File: src/rtl/rr_arbiter8_pkg.sv
// Shared constants and state encoding for the 8-way round-robin arbiter.
// Imported by the winner picker and the arbiter top.
package rr_arbiter8_pkg;

  localparam int unsigned N_REQ           = 8;
  localparam int unsigned ID_W            = 3;
  localparam int unsigned DEFAULT_TIMEOUT = 15;

  typedef enum logic [1:0] {
    IDLE  = 2'd0,
    GRANT = 2'd1,
    GAP   = 2'd2
  } state_t;

  // Active-low one-hot grant vector for a given owner index.
  function automatic logic [N_REQ-1:0] gnt_decode(input logic [ID_W-1:0] id);
    logic [N_REQ-1:0] v;
    v     = '1;
    v[id] = 1'b0;
    return v;
  endfunction

endpackage

File: src/rtl/rr_arbiter8_pick.sv
// Combinational round-robin winner search: the first requesting index at or
// after ptr, scanning upward and wrapping from 7 back to 0.
module rr_pick8
  import rr_arbiter8_pkg::*;
(
  input  logic [N_REQ-1:0] req,
  input  logic [ID_W-1:0]  ptr,
  output logic [ID_W-1:0]  id,
  output logic             any
);

  logic [ID_W-1:0] idx;

  always_comb begin
    id  = '0;
    any = 1'b0;
    idx = '0;
    for (int i = 0; i < N_REQ; i++) begin
      idx = ptr + ID_W'(i);
      if (!any && req[idx]) begin
        id  = idx;
        any = 1'b1;
      end
    end
  end

endmodule

File: src/rtl/rr_arbiter8.sv
// 8-requester round-robin arbiter with a per-grant hold timeout and a
// one-cycle dead gap between owners. All outputs come straight from flops.
module rr_arbiter8
  import rr_arbiter8_pkg::*;
#(
  parameter int unsigned TIMEOUT = DEFAULT_TIMEOUT
) (
  input  logic             clk,
  input  logic             rst_n,
  input  logic [N_REQ-1:0] iReq,
  input  logic             iDone,
  output logic [N_REQ-1:0] oGnt,
  output logic [ID_W-1:0]  oGntId,
  output logic             oBusy,
  output logic             oTimeout
);

  localparam logic [7:0] HOLD_LAST = 8'(TIMEOUT - 1);

  state_t           state, state_nxt;
  logic [ID_W-1:0]  ptr, ptr_nxt;
  logic [7:0]       hold_cnt, hold_nxt;
  logic [N_REQ-1:0] gnt, gnt_nxt;
  logic [ID_W-1:0]  gnt_id, gnt_id_nxt;
  logic             busy, busy_nxt;
  logic             timeout, timeout_nxt;

  logic [ID_W-1:0]  pick_id;
  logic             pick_any;
  logic             owner_req;
  logic             hold_hit;
  logic             release_hit;

  rr_pick8 u_pick (
    .req (iReq),
    .ptr (ptr),
    .id  (pick_id),
    .any (pick_any)
  );

  assign owner_req   = iReq[gnt_id];
  assign hold_hit    = (hold_cnt == HOLD_LAST);
  assign release_hit = iDone || !owner_req;

  // Next-state and next-output logic; a grant ended by iDone never reports
  // a timeout even if the hold limit was reached on the same edge.
  always_comb begin
    state_nxt   = state;
    ptr_nxt     = ptr;
    hold_nxt    = hold_cnt;
    gnt_nxt     = gnt;
    gnt_id_nxt  = gnt_id;
    busy_nxt    = busy;
    timeout_nxt = 1'b0;
    case (state)
      IDLE: begin
        if (pick_any) begin
          state_nxt  = GRANT;
          ptr_nxt    = pick_id + ID_W'(1);
          hold_nxt   = '0;
          gnt_nxt    = gnt_decode(pick_id);
          gnt_id_nxt = pick_id;
          busy_nxt   = 1'b1;
        end
      end
      GRANT: begin
        hold_nxt = hold_cnt + 8'd1;
        if (release_hit || hold_hit) begin
          state_nxt   = GAP;
          gnt_nxt     = '1;
          busy_nxt    = 1'b0;
          timeout_nxt = hold_hit && !iDone;
        end
      end
      GAP: begin
        state_nxt = IDLE;
        gnt_nxt   = '1;
        busy_nxt  = 1'b0;
      end
      default: begin
        state_nxt = IDLE;
        gnt_nxt   = '1;
        busy_nxt  = 1'b0;
      end
    endcase
  end

  // Reset revokes any grant asynchronously.
  always_ff @(posedge clk or negedge rst_n) begin
    if (!rst_n) begin
      state    <= IDLE;
      ptr      <= '0;
      hold_cnt <= '0;
      gnt      <= '1;
      gnt_id   <= '0;
      busy     <= 1'b0;
      timeout  <= 1'b0;
    end else begin
      state    <= state_nxt;
      ptr      <= ptr_nxt;
      hold_cnt <= hold_nxt;
      gnt      <= gnt_nxt;
      gnt_id   <= gnt_id_nxt;
      busy     <= busy_nxt;
      timeout  <= timeout_nxt;
    end
  end

  assign oGnt     = gnt;
  assign oGntId   = gnt_id;
  assign oBusy    = busy;
  assign oTimeout = timeout;

endmodule

File: config.mk
export PLATFORM = asap7
export DESIGN_NAME = rr_arbiter8
export DESIGN_NICKNAME = d
export VERILOG_FILES = /design/src/rtl/rr_arbiter8_pkg.sv /design/src/rtl/rr_arbiter8_pick.sv /design/src/rtl/rr_arbiter8.sv
export SDC_FILE = /design/constraint.sdc
export NUM_CORES = 1
export LEC_CHECK = 0
export BUFFER_PORTS_ARGS = -buffer_cell BUFx3_ASAP7_75t_R
export CORE_MARGIN = 1.2
export CORE_UTILIZATION = 45
export CORNER = WC
export CTS_BUF_LIST = BUFx8_ASAP7_75t_R
export CTS_CLUSTER_SIZE = 40
export DETAILED_ROUTE_END_ITERATION = 16
export GPL_TIMING_DRIVEN = 0
export MAX_ROUTING_LAYER = M5
export PLACE_DENSITY_LB_ADDON = 0.25
export RECOVER_POWER = 25
export SYNTH_ARGS = -nofsm -noshare
export SYNTH_HDL_FRONTEND = slang
export SYNTH_SLANG_ARGS = --single-unit
File: constraint.sdc
# times in ps, capacitances in fF
create_clock -name clk -period 760 [get_ports clk]
set_input_delay 152 -clock clk [delete_from_list [all_inputs] [get_ports clk]]
set_output_delay 152 -clock clk [all_outputs]
set_load 1 [all_outputs]
File: asap7_excerpts/config.mk
# Excerpt of asap7/config.mk
# The design's config.mk overrides what is set with ?=.
export DONT_USE_CELLS          = *x1p*_ASAP7* *xp*_ASAP7*
export DONT_USE_CELLS          += SDF* ICG*
export IO_PLACER_H             ?= M4
export IO_PLACER_V             ?= M5
export PLACE_DENSITY ?= 0.60
export MIN_ROUTING_LAYER       ?= M2
export MIN_CLK_ROUTING_LAYER   ?= M4
export MAX_ROUTING_LAYER       ?= M7
File: asap7_excerpts/tech.lef
# Excerpt of asap7/lef/asap7_tech_1x_201209.lef
LAYER M2
  TYPE ROUTING ;
  DIRECTION HORIZONTAL ;
  WIDTH 0.018 ;
  PITCH 0.045 0.036 ;
END M2
LAYER M3
  TYPE ROUTING ;
  DIRECTION VERTICAL ;
  PITCH 0.036 ;
  WIDTH 0.018 ;
END M3
LAYER M4
  TYPE ROUTING ;
  DIRECTION HORIZONTAL ;
  PITCH 0.048 ;
  WIDTH 0.024 ;
END M4
LAYER M5
  TYPE ROUTING ;
  DIRECTION VERTICAL ;
  PITCH 0.048 ;
  WIDTH 0.024 ;
END M5
LAYER M6
  TYPE ROUTING ;
  DIRECTION HORIZONTAL ;
  PITCH 0.064 ;
  WIDTH 0.032 ;
END M6
LAYER M7
  TYPE ROUTING ;
  DIRECTION VERTICAL ;
  PITCH 0.064 ;
  WIDTH 0.032 ;
  TYPE ROUTING ;
  DIRECTION VERTICAL ;
END M7
# Excerpt of asap7/lef/asap7sc7p5t_28_R_1x_220121a.lef
SITE asap7sc7p5t
  CLASS CORE ;
  SIZE 0.054 BY 0.270 ;
END asap7sc7p5t
File: asap7_excerpts/setRC.tcl
# Excerpt of asap7/setRC.tcl
# kohm/um and fF/um, for estimates until the routed wires are extracted.
set_layer_rc -layer M2 -resistance 4.62311E-02 -capacitance 1.84542E-01
set_layer_rc -layer M3 -resistance 3.63251E-02 -capacitance 1.53955E-01
set_layer_rc -layer M4 -resistance 2.03083E-02 -capacitance 1.89434E-01
set_layer_rc -layer M5 -resistance 1.93005E-02 -capacitance 1.71593E-01
set_layer_rc -layer M6 -resistance 1.18619E-02 -capacitance 1.76146E-01
set_layer_rc -layer M7 -resistance 1.25311E-02 -capacitance 1.47030E-01
set_wire_rc -signal -resistance 3.23151E-02 -capacitance 1.73323E-01
set_wire_rc -clock -resistance 5.13971E-02 -capacitance 1.44549E-01
File: asap7_excerpts/cells.lib
/* Parts of the Liberty data used for synthesis and timing (excerpt, values as in the source). It
   holds, for a selection of cell families, the type with the most total area after synthesis of run
   1. Some cells of the worst setup path after synthesis of run 1 are included. Some of that path's
   arcs have their delay table, in full. Units and nominal conditions, the same in each file, are
   given once. Everything else is left out. */
/* asap7/lib/NLDM/asap7sc7p5t_OA_RVT_SS_nldm_211120.lib.gz */
library (asap7sc7p5t_OA_RVT_SS_nldm_211120) {
  delay_model : table_lookup;
  capacitive_load_unit (1,ff);
  leakage_power_unit : "1pW";
  time_unit : "1ps";
  voltage_unit : "1V";
  input_threshold_pct_fall : 50;
  input_threshold_pct_rise : 50;
  nom_temperature : 100;
  nom_voltage : 0.63;
  output_threshold_pct_fall : 50;
  output_threshold_pct_rise : 50;
  slew_lower_threshold_pct_fall : 10;
  slew_lower_threshold_pct_rise : 10;
  slew_upper_threshold_pct_fall : 90;
  slew_upper_threshold_pct_rise : 90;
  operating_conditions (PVT_0P63V_100C) {
    process : 1;
    temperature : 100;
    voltage : 0.63;
  }
  cell (OA211x2_ASAP7_75t_R) {
    area : 0.11664;
    leakage_power () {
      value : 2244.72;
    }
    pin (Y) {
      direction : output;
      function : "(A1 * B * C) + (A2 * B * C)";
      max_capacitance : 92.16;
    }
    pin (A1) {
      direction : input;
      capacitance : 0.452518;
    }
    pin (A2) {
      direction : input;
      capacitance : 0.481403;
    }
    pin (B) {
      direction : input;
      capacitance : 0.364942;
    }
    pin (C) {
      direction : input;
      capacitance : 0.375156;
    }
  }
}
/* asap7/lib/NLDM/asap7sc7p5t_SEQ_RVT_SS_nldm_220123.lib */
library (asap7sc7p5t_SEQ_RVT_SS_nldm_220123) {
  lu_table_template (delay_template_7x7) {
    variable_1 : input_net_transition;
    variable_2 : total_output_net_capacitance;
  }
  cell (DFFASRHQNx1_ASAP7_75t_R) {
    area : 0.37908;
    leakage_power () {
      value : 4004.39;
    }
    pin (QN) {
      direction : output;
      function : "IQN";
      max_capacitance : 46.08;
      timing () {
        related_pin : "CLK";
        timing_sense : non_unate;
        timing_type : rising_edge;
        cell_fall (delay_template_7x7) {
          index_1 ("5, 10, 20, 40, 80, 160, 320");
          index_2 ("0.72, 1.44, 2.88, 5.76, 11.52, 23.04, 46.08");
          values ( \
            "80.3453, 89.6984, 103.894, 124.444, 157.11, 215.258, 327.35", \
            "82.1774, 91.5516, 105.75, 126.286, 158.988, 217.08, 329.112", \
            "85.879, 95.2297, 109.433, 129.978, 162.66, 220.817, 332.963", \
            "92.7843, 102.134, 116.347, 136.878, 169.595, 227.733, 339.94", \
            "103.8, 113.186, 127.4, 147.952, 180.674, 238.76, 350.848", \
            "119.48, 128.851, 143.06, 163.615, 196.357, 254.443, 366.515", \
            "141.763, 151.05, 165.217, 185.76, 218.484, 276.574, 388.898" \
          );
        }
      }
    }
    pin (CLK) {
      direction : input;
      capacitance : 0.433982;
    }
    pin (D) {
      direction : input;
      capacitance : 0.527811;
    }
    pin (RESETN) {
      direction : input;
      capacitance : 0.704025;
    }
    pin (SETN) {
      direction : input;
      capacitance : 1.02641;
    }
    ff (IQN,IQNN) {
      clear : "!SETN";
      clocked_on : "CLK";
      next_state : "!D";
      preset : "!RESETN";
    }
  }
}
/* asap7/lib/NLDM/asap7sc7p5t_SIMPLE_RVT_SS_nldm_211120.lib.gz */
library (asap7sc7p5t_SIMPLE_RVT_SS_nldm_211120) {
  lu_table_template (delay_template_7x7_x1) {
    variable_1 : input_net_transition;
    variable_2 : total_output_net_capacitance;
  }
  cell (NAND2x1_ASAP7_75t_R) {
    area : 0.08748;
    leakage_power () {
      value : 1019.9;
    }
    pin (Y) {
      direction : output;
      function : "(!A) + (!B)";
      max_capacitance : 46.08;
    }
    pin (A) {
      direction : input;
      capacitance : 0.924899;
    }
    pin (B) {
      direction : input;
      capacitance : 0.924444;
    }
  }
  cell (OR5x1_ASAP7_75t_R) {
    area : 0.11664;
    pin (Y) {
      direction : output;
      function : "(A) + (B) + (C) + (D) + (E)";
      max_capacitance : 46.08;
      timing () {
        related_pin : "E";
        timing_sense : positive_unate;
        timing_type : combinational;
        cell_fall (delay_template_7x7_x1) {
          index_1 ("5, 10, 20, 40, 80, 160, 320");
          index_2 ("0.72, 1.44, 2.88, 5.76, 11.52, 23.04, 46.08");
          values ( \
            "70.6392, 77.7301, 88.9244, 106.953, 137.914, 195.008, 306.718", \
            "71.802, 78.8959, 90.0949, 108.141, 139.049, 196.184, 307.888", \
            "73.7134, 80.7947, 91.9709, 110.042, 140.961, 198.074, 309.776", \
            "76.7967, 83.8743, 95.0801, 113.129, 144.065, 201.161, 312.884", \
            "81.9727, 89.0235, 100.183, 118.266, 149.24, 206.321, 318.036", \
            "88.1221, 95.5176, 107.078, 125.597, 156.849, 214.146, 325.878", \
            "95.083, 102.879, 114.881, 134.086, 166.15, 224.027, 336.241" \
          );
        }
      }
    }
    pin (A) {
      direction : input;
      capacitance : 0.483058;
    }
    pin (B) {
      direction : input;
      capacitance : 0.434739;
    }
    pin (C) {
      direction : input;
      capacitance : 0.433194;
    }
    pin (D) {
      direction : input;
      capacitance : 0.434474;
    }
    pin (E) {
      direction : input;
      capacitance : 0.47167;
    }
  }
}
# [Cells and area after synthesis of run 1, for the excerpt's cell types]
[synth_cell_usage] cell="DFFASRHQNx1" count=25 area_um2=9.477
[synth_cell_usage] cell="OA211x2" count=28 area_um2=3.266
[synth_cell_usage] cell="NAND2x1" count=28 area_um2=2.449
[synth_cell_usage] cell="OR5x1" count=3 area_um2=0.350
[synth_cell_usage] cell="other types (27)" count=177 area_um2=17.029
[synth_cell_usage] cell="all cells" count=261 area_um2=32.572

# [Worst setup path after synthesis of run 1, arc by arc]
# No wires, ideal clock.
[synth_launch] path_type="register to register" launch_clk_at_ps=0.0
[synth_path_arcs] cell="DFFASRHQNx1" pins="CLK -> QN" edges="rise -> fall" input_slew_ps=0.0 fanout=5 load_fF=3.58 arc_delay_ps=107.0
[synth_path_arcs] cell="BUFx6f" pins="A -> Y" edges="fall -> fall" input_slew_ps=66.6 fanout=10 load_fF=10.39 arc_delay_ps=50.7
[synth_path_arcs] cell="BUFx6f" pins="A -> Y" edges="fall -> fall" input_slew_ps=26.4 fanout=10 load_fF=6.45 arc_delay_ps=35.1
[synth_path_arcs] cell="OA211x2" pins="A1 -> Y" edges="fall -> fall" input_slew_ps=18.3 fanout=1 load_fF=0.51 arc_delay_ps=47.9
[synth_path_arcs] cell="OR3x1" pins="B -> Y" edges="fall -> fall" input_slew_ps=19.8 fanout=3 load_fF=1.95 arc_delay_ps=54.3
[synth_path_arcs] cell="NAND2x1" pins="A -> Y" edges="fall -> rise" input_slew_ps=31.0 fanout=4 load_fF=2.63 arc_delay_ps=37.1
[synth_path_arcs] cell="AOI211x1" pins="B -> Y" edges="rise -> fall" input_slew_ps=50.2 fanout=1 load_fF=0.47 arc_delay_ps=23.0
[synth_path_arcs] cell="OR5x1" pins="E -> Y" edges="fall -> fall" input_slew_ps=28.4 fanout=1 load_fF=0.51 arc_delay_ps=72.9
[synth_path_arcs] cell="OR4x1" pins="C -> Y" edges="fall -> fall" input_slew_ps=23.7 fanout=1 load_fF=1.12 arc_delay_ps=62.8
[synth_path_arcs] cell="BUFx6f" pins="A -> Y" edges="fall -> fall" input_slew_ps=26.6 fanout=9 load_fF=7.16 arc_delay_ps=35.9
[synth_path_arcs] cell="AND5x1" pins="D -> Y" edges="fall -> fall" input_slew_ps=19.5 fanout=2 load_fF=1.80 arc_delay_ps=43.3
[synth_path_arcs] cell="AOI22x1" pins="B1 -> Y" edges="fall -> rise" input_slew_ps=24.7 fanout=1 load_fF=0.53 arc_delay_ps=22.0
[synth_capture] arrival_ps=591.9 t_required_ps=718.5 path_slack_ps=126.5

==> results of run 1 <==
registers in the layout, indices dropped and copies added (netlist names):
signal,cells
state,1
oTimeout,1
ptr,3
oBusy,1
hold_cnt,8
oGnt,8
oGntId,3
stage by stage:
step                      area [um2]  utilization  worst slack (ps)
after detailed placement        37.4        0.548              76.2
after floorplan                 33.6            -               127
after CTS                       38.0        0.556              84.7
after global placement          37.4        0.548              76.2
after global routing            38.0        0.556              56.8
final                           38.0        0.556              80.2
kinds of logic (layout without fill, tap and decap cells):
family / Yosys count / after routing / synth area share
AND/OR/NAND/NOR: 101 / 101 / 0.303
AO/OA/AOI/OAI: 79 / 79 / 0.285
buffers and inverters: 48 / 75 / 0.0842
flip-flops: 25 / 25 / 0.291
XOR/XNOR: 7 / 7 / 0.0349
other: 1 / 25 / 0.00134
worst min path at each step:
stage | startpoint | to | slack [ps] | depth (start not counted)
global placement | oGnt[2] | oGnt[2] | 84 | 1
finish | oGnt[1] | oGnt[1] | 84 | 1
global route | oGnt[4] | oGnt[4] | 88 | 1
detailed placement | oGnt[4] | oGnt[4] | 84 | 1
floorplan | oGnt[1] | oGnt[1] | 80 | 1
CTS | oGnt[4] | oGnt[4] | 84 | 1
routing by layer:
layer,GRT usage,vias up
M5,0.0117,0
M3,0.134,120
M2,0.173,1420
M1,-,1012
M7,-,-
M4,0.0116,9
M6,-,0
cell type report:
cell class / instances / area, um2 / share of cell area
timing repair buffer: 23 / 2.00 / 0.0526
tap: 60 / 1.75 / 0.0461
buffer: 14 / 1.25 / 0.0330
clock buffer: 3 / 0.525 / 0.0138
inverter: 34 / 1.49 / 0.0392
multi-input combinational: 187 / 20.3 / 0.535
tie: 25 / 1.09 / 0.0288
sequential: 25 / 9.48 / 0.250
clock inverter: 1 / 0.0583 / 0.00154
cells in the final DEF, fill, tap and decap left out, drive strengths merged, types with 3 or more instances in the layout:
cell type,netlist,routed
OAI21,11,11
OR3,18,18
OR4,6,6
AOI22,8,8
OR2,3,3
AOI211,4,4
AOI21,4,4
XNOR2,6,6
INV,34,35
TIEHI,1,25
OR5,3,3
AND4,9,9
DFFASRHQN,25,25
AND5,5,5
NOR3,4,4
NOR2,4,4
AND2,12,12
AND3,7,7
OA21,13,13
AO21,9,9
OA211,28,28
NAND2,30,30
BUF,14,40
==> flow_metrics.env, run 1 <==
export IMPL_status="complete, no violations"
export IMPL_cts_resized=0
export IMPL_fill_cells=402
export IMPL_core_area_um2=68.2
export IMPL_yosysTopAreaCell="DFFASRHQNx1"
export IMPL_reg2reg_depth=10
export IMPL_hold_buffers=0
export IMPL_area_delta_synth_final_pct=16.5
export IMPL_synth_cell_types=31
export IMPL_crit_path_end="ptr[2]"
export IMPL_crit_start="ptr[0]"
export IMPL_avgSynthCellArea_um2=0.125
export IMPL_crit_buf_inv=2
export IMPL_netlist_area_um2=32.6
export IMPL_dr_wl_m3_um=323
export IMPL_maxSlewHeadroom=0.411
export IMPL_vias=2561
export IMPL_ys_flop_type="DFFASRHQNx1"
export IMPL_finalNonFillerCells=372
export IMPL_synthArstFlopShare=1.00
export IMPL_fin_skew_ps=3.70
export IMPL_wl_m2_um=280
export IMPL_postCtsSetupBuffers=0
export IMPL_yosysWarnings=1
export IMPL_wl_m4_um=44
export IMPL_cts_max_level=1
export IMPL_crit_type="flop to flop"
export IMPL_r2r_slack_ps=80
export IMPL_clock_sinks=25
export IMPL_hold_viol=0
export IMPL_start_util=0.477
export IMPL_setup_tns_ps=0
export IMPL_place_detailed_instances=368
export IMPL_cp_start_kind="flop"
export IMPL_die_w_um=10.9
export IMPL_grt_pass1_vias=2282
export IMPL_grt_usage=0.0890
export IMPL_drt_iter0_drc=62
export IMPL_yosys_cell_count_top_type="INVx1"
export IMPL_vias_per_cell=6.88
export IMPL_crit_slowest_cell="DFFASRHQNx1"
export IMPL_cp_arrival_ps=713
export IMPL_worstMarginPinSlew_ps=188
export IMPL_yosys_area_top_type_share=0.291
export IMPL_synth_area_top_cells="DFFASRHQNx1, OA211x2, NAND2x1"
export IMPL_gr_total_overflow=0
export IMPL_rsz0062_at_grt="false"
export IMPL_drive_above_1_share=0.343
export IMPL_grt_max_degree=26
export IMPL_ys_seq_area_frac=0.291
export IMPL_fp_dieArea_um2=119
export IMPL_reg2reg_from="ptr[0]"
export IMPL_cap_violations=0
export IMPL_holdWs_ps=83.6
export IMPL_clkSlewWorstSetupHoldPaths_ps=27
export IMPL_setup_viol=0
export IMPL_max_freq_mhz=1470
export IMPL_wl_um=657
export IMPL_highest_layer="M5"
export IMPL_io_buffers=23
export IMPL_cp_depth=10
export IMPL_period_needed_ps=680
export IMPL_dr_pass1_iters=3
export IMPL_die_height_um=10.9
export IMPL_hold_class="flop to flop"
export IMPL_post_route_drc_count=0
export IMPL_finalMaxSlewViolations=0
export IMPL_cpPeakStageDelay_ps=121
export IMPL_cp_cell_sequence="INVx1 > BUFx3 > OA211x2 > OR3x1 > AND4x1 > AND5x1 > OR4x1 > AND5x2 > AND3x2 > AOI211x1"
export IMPL_n_antenna_cell=0
export IMPL_placementRows=30
export IMPL_pin_count=24
export IMPL_critical_path_top_delay_family="simple AND/OR/NAND/NOR gates"
export IMPL_cts_root_buf="BUFx8"
export IMPL_cp_end_kind="flop"
export IMPL_dp_hpwl_um=528
export IMPL_gp_congestion=0.581
export IMPL_syn_inst=261
export IMPL_cp_required_ps=794
export IMPL_synthTopCellsByCount="INVx1, NAND2x1, OA211x2"
export IMPL_regToRegEndpoint="ptr[2]"
export IMPL_ant_nets=0
export IMPL_nNetsFinal=324
export IMPL_cts_buffer_depth=2
export IMPL_clock_latency_ps=65
export IMPL_grt_pass1_wl_um=1100
export IMPL_cts_tree="done"
export IMPL_wl_per_cell_um=1.77
export IMPL_period_share=0.894
export IMPL_cts_buffers=3
export IMPL_worstPathMaxFanout=10
export IMPL_ys_ff_latch=25
Power of run 1 is not shown: default switching activity piles up to over one toggle a cycle in this logic, so the estimate is an artifact.
==> run 2, diff against run 1 <==
--- a/config.mk
+++ b/config.mk
@@ -15,7 +15,6 @@
 export GPL_TIMING_DRIVEN = 0
 export MAX_ROUTING_LAYER = M5
 export PLACE_DENSITY_LB_ADDON = 0.25
-export RECOVER_POWER = 25
 export SYNTH_ARGS = -nofsm -noshare
 export SYNTH_HDL_FRONTEND = slang
 export SYNTH_SLANG_ARGS = --single-unit
==> constraint.sdc (replaced) <==
# times in ps, capacitances in fF
create_clock -name clk -period 810 [get_ports clk]
set_input_delay 162 -clock clk [delete_from_list [all_inputs] [get_ports clk]]
set_output_delay 162 -clock clk [all_outputs]
set_load 5 [all_outputs]
==> flow_metrics.env, run 2 (synthesis results as in run 1) <==
export IMPL_p_leak_nw=370
export IMPL_area_delta_synth_final_pct=16.6
export IMPL_start_util=0.477
export IMPL_clkSlewWorstSetupHoldPaths_ps=27
export IMPL_cts_tree="done"
export IMPL_clock_latency_ps=65
export IMPL_cp_required_ps=844
export IMPL_critical_path_top_delay_family="simple AND/OR/NAND/NOR gates"
export IMPL_gp_congestion=0.581
export IMPL_wl_per_cell_um=1.77
export IMPL_finalNonFillerCells=372
export IMPL_drt_iter0_drc=62
export IMPL_place_detailed_instances=368
export IMPL_worstMarginPinSlew_ps=151
export IMPL_holdWs_ps=83.6
export IMPL_grt_pass1_wl_um=1100
export IMPL_placementRows=30
export IMPL_dr_wl_m3_um=323
export IMPL_crit_type="flop to flop"
export IMPL_cp_end_kind="flop"
export IMPL_hold_viol=0
export IMPL_cpPeakStageDelay_ps=121
export IMPL_finalMaxSlewViolations=0
export IMPL_cap_violations=0
export IMPL_die_height_um=10.9
export IMPL_rsz0062_at_grt="false"
export IMPL_io_buffers=23
export IMPL_grt_usage=0.0890
export IMPL_grt_max_degree=26
export IMPL_pin_count=24
export IMPL_vias=2562
export IMPL_r2r_slack_ps=130
export IMPL_vias_per_cell=6.89
export IMPL_worstPathMaxFanout=10
export IMPL_period_needed_ps=680
export IMPL_final_common_cell="INVx1"
export IMPL_clock_sinks=25
export IMPL_cp_start_kind="flop"
export IMPL_postPlaceCellArea_um2=37.4
export IMPL_ant_nets=0
export IMPL_layout_common_cells="INVx1, NAND2x1, OA211x2"
export IMPL_cts_buffers=3
export IMPL_dr_pass1_iters=3
export IMPL_grt_pass1_vias=2282
export IMPL_max_freq_mhz=1470
export IMPL_setup_viol=0
export IMPL_vdd_drop_max_v=0.00233
export IMPL_cts_buffer_depth=2
export IMPL_gr_total_overflow=0
export IMPL_fin_skew_ps=3.70
export IMPL_post_route_drc_count=0
export IMPL_wl_m4_um=44
export IMPL_hold_class="flop to flop"
export IMPL_fin_ws_ps=130
export IMPL_wl_m2_um=280
export IMPL_drive_above_1_share=0.343
export IMPL_period_share=0.839
export IMPL_core_area_um2=68.2
export IMPL_setup_tns_ps=0
export IMPL_dp_hpwl_um=528
export IMPL_wl_um=657
export IMPL_cts_max_level=1
export IMPL_nNetsFinal=324
export IMPL_fp_dieArea_um2=119
export IMPL_cts_resized=0
export IMPL_crit_buf_inv=2
export IMPL_postCtsSetupBuffers=0
export IMPL_fin_area_um2=38.0
export IMPL_cp_arrival_ps=713
export IMPL_cts_root_buf="BUFx8"
export IMPL_crit_slowest_cell="DFFASRHQNx1"
export IMPL_power_density_nw_per_um2=8800
export IMPL_maxSlewHeadroom=0.527
export IMPL_die_w_um=10.9
export IMPL_n_antenna_cell=0
export IMPL_status="complete, no violations"
export IMPL_hold_buffers=0
export IMPL_cp_cell_sequence="INVx1 > BUFx3 > OA211x2 > OR3x1 > AND4x1 > AND5x1 > OR4x1 > AND5x2 > AND3x2 > AOI211x1"
export IMPL_place_ws_ps=116
[run 2: worst reg2reg max path: stages (launching register included)]
cell and delay, ps:
DFFASRHQNx1 121, INVx1 39, BUFx3 48, OA211x2 65, OR3x1 58, AND4x1 53
AND5x1 53, OR4x1 74, AND5x2 71, AND3x2 42, AOI211x1 23
[run 2: path summary, 6_finish.rpt]
path | startpoint | cells after the start | endpoint
min in group asynchronous | rst_n | 1 | hold_cnt[1]
hold reg to reg | oGnt[1] | 1 | oGnt[1]
setup / recovery | ptr[0] | 10 | ptr[2]
max in group asynchronous | rst_n | 1 | oGnt[4]
setup reg to reg | ptr[0] | 10 | ptr[2]
hold / removal | oGnt[1] | 1 | oGnt[1]
[run 2: per-stage QoR]
| stage | power [mW] | util |
|---|---|---|
| 6_report | 0.334 | 0.556 |
| 3_3_place_gp | 0.312 | 0.548 |
| 5_1_grt | 0.350 | 0.556 |
| 4_1_cts | 0.334 | 0.556 |
| 2_1_floorplan | 0.282 | - |
| 3_5_place_dp | 0.315 | 0.548 |
[run 2: area by class of cell]
class	count	area (um2)
Inverter	34	1.49
Fill cell	404	30.3
Sequential cell	25	9.48
Clock buffer	3	0.525
Clock inverter	1	0.0583
Timing Repair Buffer	23	2.01
Tap cell	60	1.75
Tie cell	25	1.09
Buffer	14	1.25
Multi-Input combinational cell	187	20.3
[run 2: metal layers]
metal | GRT usage | share of wire
M2 | 0.173 | 0.43
M3 | 0.134 | 0.49
M4 | 0.0116 | 0.067
M5 | 0.0117 | 0.014
M6 | - | 0
M7 | - | 0
[run 2: where the power goes]
part	leakage, nW	switching, mW	internal, mW
combinational	297	0.146	0.123
clock	10.6	0.00885	0.0101
sequential	62.0	0.00849	0.0379
total	370	0.163	0.171
No activity file was read; power rests on OpenSTA's default activity.
==> run 3, diff against run 2 <==
==> constraint.sdc (replaced) <==
# times in ps, capacitances in fF
create_clock -name clk -period 560 [get_ports clk]
set_input_delay 112 -clock clk [delete_from_list [all_inputs] [get_ports clk]]
set_output_delay 112 -clock clk [all_outputs]
set_load 5 [all_outputs]
==> flow_metrics.env, run 3 (synthesis results as in run 1) <==
export IMPL_vias_per_cell=6.94
export IMPL_grt_pass1_vias=2498
export IMPL_setup_tns_ps=-1478
export IMPL_max_freq_mhz=1540
export IMPL_n_antenna_cell=0
export IMPL_setup_viol=22
export IMPL_reg2reg_depth=11
export IMPL_crit_type="flop to flop"
export IMPL_r2r_slack_ps=-91
export IMPL_failed_checks="setup timing"
export IMPL_worstPathMaxFanout=8
export IMPL_die_w_um=10.9
export IMPL_vias=2708
export IMPL_clock_latency_ps=66
export IMPL_ant_nets=0
export IMPL_placementRows=30
export IMPL_drt_iter0_drc=62
export IMPL_fill_cells=408
export IMPL_cts_tree="done"
export IMPL_cts_max_level=1
export IMPL_place_ws_ps=-101
export IMPL_period_share=1.16
export IMPL_cts_root_buf="BUFx8"
export IMPL_cp_required_ps=595
export IMPL_postPlaceCellArea_um2=37.8
export IMPL_finalMaxSlewViolations=0
export IMPL_gp_congestion=0.615
export IMPL_critical_path_top_delay_family="simple AND/OR/NAND/NOR gates"
export IMPL_die_height_um=10.9
export IMPL_rsz0062_at_grt="true"
export IMPL_dp_hpwl_um=517
export IMPL_reg2reg_from="ptr[1]"
export IMPL_grt_usage=0.0910
export IMPL_cp_arrival_ps=686
export IMPL_period_needed_ps=651
export IMPL_start_util=0.477
export IMPL_io_buffers=23
export IMPL_worst_path_most_repeated_cell="AND5x2"
export IMPL_cp_end_kind="flop"
export IMPL_cpPeakStageDelay_ps=108
export IMPL_layout_common_cells="INVx1, BUFx3, OA211x2"
export IMPL_dr_pass1_iters=4
export IMPL_cts_buffer_depth=2
export IMPL_fp_dieArea_um2=119
export IMPL_clock_sinks=25
export IMPL_wl_per_cell_um=1.74
export IMPL_grt_pass1_wl_um=1150
export IMPL_clkSlewWorstSetupHoldPaths_ps=26
export IMPL_status="complete, but fails checks"
export IMPL_wl_um=677
export IMPL_hold_class="input port to async pin"
export IMPL_gr_total_overflow=0
export IMPL_area_delta_synth_final_pct=24.5
export IMPL_cts_buffers=3
export IMPL_cap_violations=0
export IMPL_hold_viol=0
export IMPL_cp_cell_sequence="BUFx3 > BUFx6f > BUFx12f > OA211x2 > OR3x1 > AND4x2 > AND5x2 > OR4x1 > AND5x2 > AND3x2 > AOI211x1"
export IMPL_post_route_drc_count=0
export IMPL_grt_max_degree=26
export IMPL_worstMarginPinSlew_ps=151
export IMPL_cp_start_kind="flop"
export IMPL_crit_start="ptr[1]"
export IMPL_crit_slowest_cell="DFFASRHQNx1"
export IMPL_fin_ws_ps=-91.1
export IMPL_crit_buf_inv=3
export IMPL_fin_skew_ps=4.07
export IMPL_fin_area_um2=40.6
export IMPL_nNetsFinal=342
export IMPL_regToRegEndpoint="ptr[2]"
export IMPL_drive_above_1_share=0.412
export IMPL_final_common_cell="INVx1"
export IMPL_pin_count=24
export IMPL_core_area_um2=68.2
export IMPL_maxSlewHeadroom=0.529
[run 3: cell types whose count changed in the layout (fill, tap and decap cells not counted), sizes merged]
cell and change:
BUF +18
[run 3: per-layer routing]
metal	global-route usage	wire length, um	share of wire
M3	0.143	343	0.51
M6	-	0	0
M2	0.169	273	0.40
M7	-	0	0
M5	0.0114	15	0.022
M4	0.0140	44	0.065
[run 3: worst max-delay path by stage]
| stage | endpoint | cells past startpoint |
|---|---|---|
| 2_1_floorplan | oGnt[2] | 11 |
| 3_3_place_gp | ptr[2] | 10 |
| 3_5_place_dp | ptr[2] | 10 |
| 4_1_cts | oGnt[2] | 13 |
| 5_1_grt | oGnt[2] | 13 |
| 6_report | ptr[2] | 11 |
[run 3: repair_timing]
action / CTS / global route
endpoints found under the setup margin: 22 / 23
hold buffers: 0 / 0
setup buffers: 16 / 2
pin swaps: 14 / 7
gates cloned: 1 / 0
gates resized for setup: 16 / 0
[run 3: area by class of cell]
class	count	area, um2	share of cell area
multi-input combinational	187	21.0	0.518
sequential	25	9.48	0.234
timing repair buffer	42	3.66	0.0902
tap	60	1.75	0.0431
buffer	13	1.49	0.0367
inverter	34	1.49	0.0367
tie	25	1.09	0.0270
clock buffer	3	0.525	0.0129
clock inverter	1	0.0583	0.00144
[run 3: stage by stage]
| step | instances | hold slack [ps] | utilization |
|---|---|---|---|
| after floorplan | 285 | 69.2 | - |
| after global placement | 368 | 83.4 | 0.553 |
| after detailed placement | 368 | 84.5 | 0.553 |
| after CTS | 388 | 59.1 | 0.592 |
| after global routing | 390 | 58.4 | 0.594 |
| final | 390 | 55.2 | 0.594 |
Power of run 3 is left out for the same reason.
